File: src/rtl/command_receiver_pkg.sv
`default_nettype none
// ============================================================================
//  Module      : acc_pkg
//  Description : Shared constants and types for the command receiver.
//                Holds the UART opcode values, the result-command encoding
//                understood by vector_processing, the receiver state type and
//                the BRAM address width.
//  Revision    : 1.0 - initial release
// ============================================================================
package acc_pkg;

    // BRAM write-port address width
    localparam int BRAM_ADDR_W = 10;

    // One-byte opcodes received over UART
    localparam logic [7:0] OP_LOAD_A   = 8'h01;
    localparam logic [7:0] OP_LOAD_B   = 8'h02;
    localparam logic [7:0] OP_READ_A   = 8'h03;
    localparam logic [7:0] OP_READ_B   = 8'h04;
    localparam logic [7:0] OP_SUM      = 8'h05;
    localparam logic [7:0] OP_AVG      = 8'h06;
    localparam logic [7:0] OP_EUC_DIST = 8'h07;
    localparam logic [7:0] OP_MAN_DIST = 8'h08;

    // Result commands: [3]=valid, [2]=vector(1)/scalar(0), [1:0]=op
    localparam logic [3:0] RES_NONE     = 4'b0000;
    localparam logic [3:0] RES_READ_A   = 4'b1100;
    localparam logic [3:0] RES_READ_B   = 4'b1101;
    localparam logic [3:0] RES_SUM      = 4'b1110;
    localparam logic [3:0] RES_AVG      = 4'b1111;
    localparam logic [3:0] RES_EUC_DIST = 4'b1000;
    localparam logic [3:0] RES_MAN_DIST = 4'b1001;

    // Encoding chosen so that bit 0 is "busy" (any non-IDLE state) and
    // bit 1 is "load_active"; both outputs come straight off state flops.
    typedef enum logic [2:0] {
        IDLE      = 3'b000,
        ISSUE     = 3'b001,
        LOAD      = 3'b011,
        WAIT_DONE = 3'b101
    } rx_state_t;

    // Maps a processing opcode to its result command; RES_NONE for anything
    // that is not a processing opcode (load opcodes included).
    function automatic logic [3:0] op_to_result(input logic [7:0] op);
        logic [3:0] res;
        res = RES_NONE;
        case (op)
            OP_READ_A:   res = RES_READ_A;
            OP_READ_B:   res = RES_READ_B;
            OP_SUM:      res = RES_SUM;
            OP_AVG:      res = RES_AVG;
            OP_EUC_DIST: res = RES_EUC_DIST;
            OP_MAN_DIST: res = RES_MAN_DIST;
            default:     res = RES_NONE;
        endcase
        return res;
    endfunction

endpackage
`default_nettype wire

File: src/rtl/command_receiver_rx_timeout.sv
`default_nettype none
// ============================================================================
//  Module      : rx_timeout
//  Description : Inter-byte timeout counter. Counts enabled cycles since the
//                last clear and flags expiry in the cycle the count sits at
//                TIMEOUT-1 with no clear pending.
//  Ports       : clk, reset (async, active-low)
//                i_clear  - synchronous clear (wins over enable)
//                i_enable - count enable
//                o_expire - high while expired and not being cleared
//  Revision    : 1.0 - initial release
// ============================================================================
module rx_timeout #(
    parameter int TIMEOUT = 1_000_000
) (
    input  logic clk,
    input  logic reset,
    input  logic i_clear,
    input  logic i_enable,
    output logic o_expire
);

    localparam int             CW      = (TIMEOUT > 1) ? $clog2(TIMEOUT) : 1;
    localparam logic [CW-1:0]  C_LIMIT = CW'(TIMEOUT - 1);

    logic [CW-1:0] r_count;

    // Saturates at the limit so an unattended counter never wraps.
    always_ff @(posedge clk or negedge reset) begin
        if (!reset) begin
            r_count <= '0;
        end else if (i_clear) begin
            r_count <= '0;
        end else if (i_enable && (r_count != C_LIMIT)) begin
            r_count <= r_count + CW'(1);
        end
    end

    // A clear in the expiry cycle (byte arrived) suppresses the expiry.
    assign o_expire = i_enable & ~i_clear & (r_count == C_LIMIT);

endmodule
`default_nettype wire

File: src/rtl/command_receiver.sv
`default_nettype none
// ============================================================================
//  Module      : command_receiver
//  Description : Decodes UART opcodes. Load opcodes stream NBytes payload
//                bytes into BRAM_A or BRAM_B; processing opcodes issue a
//                one-cycle result command and wait for proc_done.
//  Ports       : clk, reset (async, active-low)
//                rx_data/rx_ready     - received UART byte and its strobe
//                proc_done            - vector_processing completion pulse
//                bram_we_a/_b, bram_waddr, bram_wdata - BRAM write port
//                load_active          - BRAM address mux select (LOAD state)
//                result               - {valid, vector/scalar, op[1:0]}
//                busy                 - not IDLE
//                load_done, error     - one-cycle status pulses
//  Revision    : 1.0 - initial release
// ============================================================================
module command_receiver
    import acc_pkg::*;
#(
    parameter int NBytes  = 1024,
    parameter int TIMEOUT = 1_000_000
) (
    input  logic                   clk,
    input  logic                   reset,
    input  logic [7:0]             rx_data,
    input  logic                   rx_ready,
    input  logic                   proc_done,
    output logic                   bram_we_a,
    output logic                   bram_we_b,
    output logic [BRAM_ADDR_W-1:0] bram_waddr,
    output logic [7:0]             bram_wdata,
    output logic                   load_active,
    output logic [3:0]             result,
    output logic                   busy,
    output logic                   load_done,
    output logic                   error
);

    localparam logic [BRAM_ADDR_W-1:0] C_LAST_ADDR = BRAM_ADDR_W'(NBytes - 1);

    rx_state_t              r_state;
    logic                   r_sel_b;     // load target: 0=A, 1=B
    logic [3:0]             r_res;       // latched result command
    logic [BRAM_ADDR_W-1:0] r_addr;      // next payload address
    logic                   r_last_wr;   // final write strobe is on the port
    logic                   r_we_a;
    logic                   r_we_b;
    logic [BRAM_ADDR_W-1:0] r_waddr;
    logic [7:0]             r_wdata;
    logic [3:0]             r_result;
    logic                   r_load_done;
    logic                   r_error;

    logic w_tmo_clear;
    logic w_tmo_en;
    logic w_expire;

    // Held clear outside LOAD so each load starts from zero; a byte in LOAD
    // restarts the inter-byte window.
    assign w_tmo_clear = (r_state != LOAD) | rx_ready;
    assign w_tmo_en    = (r_state == LOAD);

    rx_timeout #(
        .TIMEOUT (TIMEOUT)
    ) u_rx_timeout (
        .clk      (clk),
        .reset    (reset),
        .i_clear  (w_tmo_clear),
        .i_enable (w_tmo_en),
        .o_expire (w_expire)
    );

    always_ff @(posedge clk or negedge reset) begin
        if (!reset) begin
            r_state     <= IDLE;
            r_sel_b     <= 1'b0;
            r_res       <= RES_NONE;
            r_addr      <= '0;
            r_last_wr   <= 1'b0;
            r_we_a      <= 1'b0;
            r_we_b      <= 1'b0;
            r_waddr     <= '0;
            r_wdata     <= '0;
            r_result    <= RES_NONE;
            r_load_done <= 1'b0;
            r_error     <= 1'b0;
        end else begin
            // Pulse outputs default low every cycle
            r_we_a      <= 1'b0;
            r_we_b      <= 1'b0;
            r_result    <= RES_NONE;
            r_load_done <= 1'b0;
            r_error     <= 1'b0;

            case (r_state)
                IDLE: begin
                    if (rx_ready) begin
                        if ((rx_data == OP_LOAD_A) || (rx_data == OP_LOAD_B)) begin
                            r_sel_b   <= (rx_data == OP_LOAD_B);
                            r_addr    <= '0;
                            r_last_wr <= 1'b0;
                            r_state   <= LOAD;
                        end else if (op_to_result(rx_data) != RES_NONE) begin
                            r_res   <= op_to_result(rx_data);
                            r_state <= ISSUE;
                        end else begin
                            r_error <= 1'b1;
                        end
                    end
                end

                LOAD: begin
                    if (r_last_wr) begin
                        // Stay in LOAD through the final strobe so the address
                        // mux still selects the write port, then report.
                        r_last_wr   <= 1'b0;
                        r_load_done <= 1'b1;
                        r_state     <= IDLE;
                    end else if (rx_ready) begin
                        // A byte takes priority over a same-cycle expiry.
                        r_we_a    <= ~r_sel_b;
                        r_we_b    <= r_sel_b;
                        r_waddr   <= r_addr;
                        r_wdata   <= rx_data;
                        r_last_wr <= (r_addr == C_LAST_ADDR);
                        r_addr    <= (r_addr == C_LAST_ADDR) ? '0
                                                             : r_addr + BRAM_ADDR_W'(1);
                    end else if (w_expire) begin
                        r_error <= 1'b1;
                        r_state <= IDLE;
                    end
                end

                ISSUE: begin
                    r_result <= r_res;
                    r_state  <= WAIT_DONE;
                end

                WAIT_DONE: begin
                    // Incoming bytes are silently dropped here.
                    if (proc_done) begin
                        r_state <= IDLE;
                    end
                end

                default: begin
                    r_state <= IDLE;
                end
            endcase
        end
    end

    assign bram_we_a   = r_we_a;
    assign bram_we_b   = r_we_b;
    assign bram_waddr  = r_waddr;
    assign bram_wdata  = r_wdata;
    assign result      = r_result;
    assign load_done   = r_load_done;
    assign error       = r_error;
    assign busy        = r_state[0];
    assign load_active = r_state[1];

endmodule
`default_nettype wire

File: config.mk
export PLATFORM = ihp-sg13g2
export DESIGN_NAME = command_receiver
export DESIGN_NICKNAME = d
export VERILOG_FILES = /design/src/rtl/command_receiver_pkg.sv /design/src/rtl/command_receiver_rx_timeout.sv /design/src/rtl/command_receiver.sv
export SDC_FILE = /design/constraint.sdc
export NUM_CORES = 1
export LEC_CHECK = 0
export BUFFER_PORTS_ARGS = -buffer_cell sg13g2_buf_2
export CORE_UTILIZATION = 46
export CTS_CLUSTER_SIZE = 7
export DETAILED_ROUTE_END_ITERATION = 10
export PLACE_DENSITY = 0.66
export SYNTH_ARGS = -nofsm -noshare
export SYNTH_HDL_FRONTEND = slang
export SYNTH_SLANG_ARGS = --single-unit
File: constraint.sdc
create_clock -name clk -period 1.1 [get_ports clk]
set_input_delay 0 -clock clk [delete_from_list [all_inputs] [get_ports clk]]
set_output_delay 0 -clock clk [all_outputs]
set_load 0.05 [all_outputs]
==> run metrics, run 1 <==
status=finished with violations; failing checks=fanout limit; Die X=144 um; Synth cell types=33; fillcell total=559; Flop pwr share=0.596; hold crit path type=in -> reg; initial antenna violation count=0; pins over their slew limit=0; CTS tree=built; WHS Path Cells=3; cell count after placement=370; first-pass GRT wire length=15,100 um; FF+latch count, synth=65; Sw Ratio=0.180; Crit Path Class=reg -> reg; worst slack, placed=-0.00133 ns; CP delay by family, top=simple AND/OR/NAND/NOR gates; htree depth=4; Port Buffers=39; vias in the first global route=2,493; Final period util=0.987; Top Ports=40; Final min period=1.09 ns; Gate power share=0.081; GRT Overall Usage=0.0639; ratio of cells with drive above 1 in the final layout=0.247; unrepaired setup endpoints after global routing=true; Inserted Clock Buffers=17; Syn. warnings=1; Clock power frac=0.323; Synth area leader=dfrbpq_1; area share of the largest cell type after synthesis=0.582; final count of negative-setup-slack endpoints=0; crit-path max FO=3; # rows=28; min setup slack post-route=0.0147 ns; drt drc=0; Worst Path Buf+Inv=1; crit-path cells=or4_1 -> nor4_2 -> and3_2 -> buf_1 -> o21ai_1 -> a21oi_1; fin area=7080 um^2; hold_sp=proc_done; NetSw=1.02 mW; register area share after synthesis=0.582; slowest cell delay on critical path=0.21 ns; # nets final=424; non-filler cells, final=425; top post-synthesis cells by area=dfrbpq_1 (58%), mux2_1 (6.3%), nor2_1 (5.0%), xor2_1 (3.4%), xnor2_1 (3.2%); routed len/inst=21.5 um; Area Growth Syn to Fin=29.5%; clk_skew=0.00616 ns; root buffer cell=buf_4; r2r startpoint=u_rx_timeout.r_count[10]; Leak=325 nW; Slew @ Worst Pin=0.228 ns; Starting Density=0.476; Vias/cell=5.49; CP max stage cell=or4_1; Clk Latency, worst-skew pair=0.34 ns; relative max-transition margin=0.909; Syn Nets=289; Iter 0 DRT Violations=82; crit path capture type=flip-flop; leading cell type in the layout, fill and taps excluded=dfrbpq_1; Core Footprint=11,500 um^2; CTS max path bufs=2; startpoint class of the critical path=flip-flop; GRT overflow=0; max-fanout violation count=1; pwr/cell area=802 nW/um^2; commonest cells after routing, fill and taps aside=dfrbpq_1 (56), buf_1 (54), buf_2 (52); hpwl dp=6660 um; Critical Path Start=u_rx_timeout.r_count[10]; FF-to-FF path depth=6; Hold Fails Final Rpt=0; DR vias=2,333; RR Endpoint=u_rx_timeout.r_count[1]; CTS Sinks=65; DRT Wirelength=9150 um; Data arrival, critical path=1.30 ns; Peak VDD IR=6810 uV; largest net degree at the start of global routing=17; Required @ worst endpoint=1.31 ns; Internal=4.66 mW; r2r setup slk=0.01 ns; TAP cells=0; die area=20,800 um^2; post-layout util=0.617; synthesized cell area=5470 um^2; ANT nets after route=0; Mapped Avg Cell Area=19.7 um^2; # diodes=0; WHS Endpoint=r_state[2]; f_max=0.921 GHz; drt first pass iters=4; GP Congestion=0.511; clock-pin slew on the worst setup and hold paths=0.03 ns; area of placed instances=6240 um^2; die height=144 um; number of max-cap violations=0; synthesized instance count=277
[cell type report]
cell class,count,area [um^2],share of cell area
timing repair buffer,123,1150,0.162
multi-input combinational,195,2210,0.311
clock buffer,17,392,0.0553
sequential,65,3200,0.452
inverter,10,54.4,0.00768
clock inverter,15,81.6,0.0115
[worst max-delay path by stage]
stage | to | cells after the start | slack (ns)
finish | u_rx_timeout.r_count[1] | 6 | 0.01
global route | u_rx_timeout.r_count[1] | 6 | -0.08
CTS | r_res[1] | 6 | 0.02
detailed placement | r_state[1] | 5 | -0.001
global placement | r_state[1] | 5 | 0.008
floorplan | r_addr[3] | 6 | -0.1
[flip-flops by register name, summed over array words and instances (netlist names)]
register and cells:
bram_waddr 10, bram_wdata 8, bram_we_a 1, bram_we_b 1
error 1, load_done 1, r_addr 10, r_last_wr 1
r_res 4, r_sel_b 1, r_state 3, result 4
u_rx_timeout.r_count 20
[metal layers]
metal | routed length, um | vias up | global-route usage
Metal1 | - | 1288 | -
Metal4 | 86 | 0 | 0.000220
Metal5 | 0 | - | 0
Metal3 | 3880 | 20 | 0.0970
Metal2 | 5180 | 1025 | 0.167
[power groups by stage]
| stage | Clock (mW) | Sequential, mW | Combinational [mW] |
|---|---|---|---|
| after global routing | 2.00 | 3.39 | 0.504 |
| after CTS | 1.88 | 3.38 | 0.440 |
| after detailed placement | 0 | 3.41 | 0.418 |
| final | 1.83 | 3.38 | 0.463 |
| after global placement | 0 | 3.41 | 0.421 |
| after floorplan | 0 | 3.51 | 0.140 |
[Yosys cell counts]
cell type and count:
nor4_1 3, or2_2 1, mux2_1 19, or3_2 2
and2_1 10, xor2_1 13, nor2_1 38, o21ai_1 7
nand2b_1 4, nand3_1 9, xnor2_1 12, inv_1 10
and3_1 6, or3_1 2, nor2b_1 1, buf_1 4
a22oi_1 1, nand4_1 8, or4_1 3, a21oi_1 15
nor4_2 2, mux2_2 1, buf_8 2, dfrbpq_1 65
a21o_1 1, or2_1 3, and4_1 2, nand2_1 13
nor3_2 1, nand3b_1 4, nor2_2 2, buf_4 1
nor3_1 12
[worst reg2reg max path, stage by stage (launching register included)]
cell and delay (ns):
dfrbpq_2 0.19, or4_1 0.21, nor4_2 0.16, and3_2 0.20, buf_1 0.08, o21ai_1 0.06
a21oi_1 0.06
[repair_timing]
| item | CTS | global route |
|---|---|---|
| gates resized for setup | 1 | 23 |
| endpoints found under the setup margin | 4 | 39 |
| setup buffers | 1 | 11 |
| hold buffers | 8 | 3 |
| pin swaps | 2 | 16 |
| hold endpoints to repair | 16 | 4 |
[kinds of logic (layout without fill, tap and decap cells)]
kind of cell | count (synthesis) | count (layout) | share of synthesized area
mux | 20 | 20 | 0.0667
compound gates | 24 | 24 | 0.0408
buf+inv | 17 | 165 | 0.0265
flops | 65 | 65 | 0.582
xor+xnor | 25 | 25 | 0.0663
simple gates | 126 | 126 | 0.218
[stage by stage]
stage,total power [mW],hold slack (ns),setup TNS [ns]
3_5_place_dp,3.83,0.153,-0.00133
3_3_place_gp,3.83,0.165,0
2_1_floorplan,3.65,0.0756,-1.61
5_1_grt,5.89,0.172,-0.600
6_report,5.68,0.193,0
4_1_cts,5.70,-0.142,0
No activity file was read; power rests on OpenSTA's default activity.
==> run 2: changes to the inputs <==
--- a/config.mk
+++ b/config.mk
@@ -10,6 +10,7 @@
 export CTS_CLUSTER_SIZE = 7
 export DETAILED_ROUTE_END_ITERATION = 10
 export PLACE_DENSITY = 0.66
+export RECOVER_POWER = 50
 export SYNTH_ARGS = -nofsm -noshare
 export SYNTH_HDL_FRONTEND = slang
 export SYNTH_SLANG_ARGS = --single-unit
==> run metrics, run 2 (synthesized netlist as in run 1, its figures left out) <==
status=finished with violations (unchanged); failing checks=fanout limit (unchanged); Area Growth Syn to Fin=28.8% (was 29.5%); # rows=28 (unchanged); final count of negative-setup-slack endpoints=0 (unchanged); Data arrival, critical path=1.30 ns (about the same); area of placed instances=6240 um^2 (unchanged); CTS max path bufs=2 (unchanged); Inserted Clock Buffers=17 (unchanged); crit-path max FO=3 (unchanged); Hold Fails Final Rpt=0 (unchanged); slowest cell delay on critical path=0.21 ns (about the same); Final Power=5.67 mW (was 5.68 mW); Final period util=0.986 (was 0.987); Top Ports=40 (unchanged); drt drc=0 (unchanged); vias in the first global route=2,493 (unchanged); unrepaired setup endpoints after global routing=true (unchanged); pwr/cell area=805 nW/um^2 (was 802 nW/um^2); initial antenna violation count=0 (unchanged); htree depth=4 (unchanged); startpoint class of the critical path=flip-flop (unchanged); fin area=7040 um^2 (was 7080 um^2); Vias/cell=5.52 (was 5.49); ratio of cells with drive above 1 in the final layout=0.195 (was 0.247); leading cell type in the layout, fill and taps excluded=buf_1 (was dfrbpq_1); min setup slack post-route=0.0154 ns (was 0.0147 ns); TAP cells=0 (unchanged); hpwl dp=6660 um (unchanged); # nets final=424 (unchanged); largest reg by FF count=u_rx_timeout.r_count (unchanged); DR vias=2,344 (was 2,333); Die X=144 um (unchanged); first-pass GRT wire length=15,100 um (unchanged); crit-path cells=or4_1 -> nor4_2 -> and3_2 -> buf_1 -> o21ai_1 -> a21oi_1 (unchanged); final setup TNS=0 ns (unchanged); hold crit path type=in -> reg (unchanged); CTS tree=built (unchanged); fillcell total=564 (was 559); CP max stage cell=or4_1 (unchanged); GRT Overall Usage=0.0639 (unchanged); worst slack, placed=-0.00133 ns (unchanged); die area=20,800 um^2 (unchanged); die height=144 um (unchanged); Critical Path Start=u_rx_timeout.r_count[10] (unchanged); Peak VDD IR=6800 uV (was 6810 uV); commonest cells after routing, fill and taps aside=buf_1 (75), dfrbpq_1 (57), nor2_1 (37) (was dfrbpq_1 (56), buf_1 (54), buf_2 (52)); drt first pass iters=4 (unchanged); post-layout util=0.613 (was 0.617); r2r startpoint=u_rx_timeout.r_count[10] (unchanged); CTS Sinks=65 (unchanged); Slew @ Worst Pin=0.230 ns (was 0.228 ns); Required @ worst endpoint=1.31 ns (about the same); GRT overflow=0 (unchanged); ANT nets after route=0 (unchanged); crit path capture type=flip-flop (unchanged); Crit Path Class=reg -> reg (unchanged); pins over their slew limit=0 (unchanged); Port Buffers=39 (unchanged); Largest register FFs=20 (unchanged); relative max-transition margin=0.908 (was 0.909); Final min period=1.08 ns (was 1.09 ns); clk_skew=0.00637 ns (was 0.00616 ns); Core Footprint=11,500 um^2 (unchanged); root buffer cell=buf_4 (unchanged); routed len/inst=21.5 um (about the same); largest net degree at the start of global routing=17 (unchanged); Iter 0 DRT Violations=78 (was 82); DRT Wirelength=9150 um (about the same); f_max=0.922 GHz (was 0.921 GHz); GP Congestion=0.511 (unchanged); clock-pin slew on the worst setup and hold paths=0.03 ns (about the same); # diodes=0 (unchanged); Starting Density=0.476 (unchanged); hold_sp=proc_done (unchanged); Clk Latency, worst-skew pair=0.34 ns (about the same); number of max-cap violations=0 (unchanged); Leak=326 nW (was 325 nW); max-fanout violation count=1 (unchanged)
[run 2: cell types whose count changed in the layout (fill, tap and decap cells not counted)]
cell / delta
buf_1: +21
buf_2: -21
dfrbpq_1: +1
dfrbpq_2: -1
[run 2: final timing paths]
| path | slack (ns) | depth (start not counted) | end |
|---|---|---|---|
| max in group asynchronous | 0.22 | 4 | r_res[1] |
| min reg2reg | 0.28 | 1 | bram_we_a |
| max | 0.02 | 6 | u_rx_timeout.r_count[1] |
| min | 0.19 | 3 | r_state[2] |
| max reg2reg | 0.02 | 6 | u_rx_timeout.r_count[1] |
| min in group asynchronous | 0.35 | 2 | r_addr[0] |
[run 2: report_power, final]
part / total (mW) / internal (mW) / switching (mW)
clock: 1.83 / 1.14 / 0.697
sequential: 3.38 / 3.34 / 0.0444
combinational: 0.455 / 0.175 / 0.279
[run 2: routing by layer]
metal	share of wire	global-route usage	up-vias	wire length [um]
Metal5	0	0	-	0
Metal4	0.0094	0.000220	0	86
Metal3	0.42	0.0970	21	3890
Metal2	0.57	0.167	1035	5180
Metal1	-	-	1288	-
[run 2: through the flow]
step	std cells	hold WS, ns
finish	425	0.192
global route	425	0.172
CTS	411	-0.142
detailed placement	370	0.153
global placement	370	0.165
floorplan	277	0.0756
[run 2: what timing repair did]
item / in CTS / in global routing
pin swaps: 2 / 16
endpoints found under the hold margin: 16 / 4
setup buffers: 1 / 11
resized for setup: 1 / 23
setup endpoints to repair: 4 / 39
hold buffers: 8 / 3
[run 2: area by class of cell]
cell class | instances | area, um^2 | share of cell area
Multi-Input combinational cell | 195 | 2210 | 0.313
Sequential cell | 65 | 3200 | 0.454
Inverter | 10 | 54.4 | 0.00773
Timing Repair Buffer | 123 | 1110 | 0.158
Clock inverter | 15 | 81.6 | 0.0116
Clock buffer | 17 | 392 | 0.0556
[run 2: worst max-delay path, delay by kind of cell (launching register included)]
kind / cells / cell delay (ns)
AND/OR/NAND/NOR: 3 / 0.57
buffers and inverters: 1 / 0.08
flip-flops: 1 / 0.19
AO/OA/AOI/OAI: 2 / 0.12
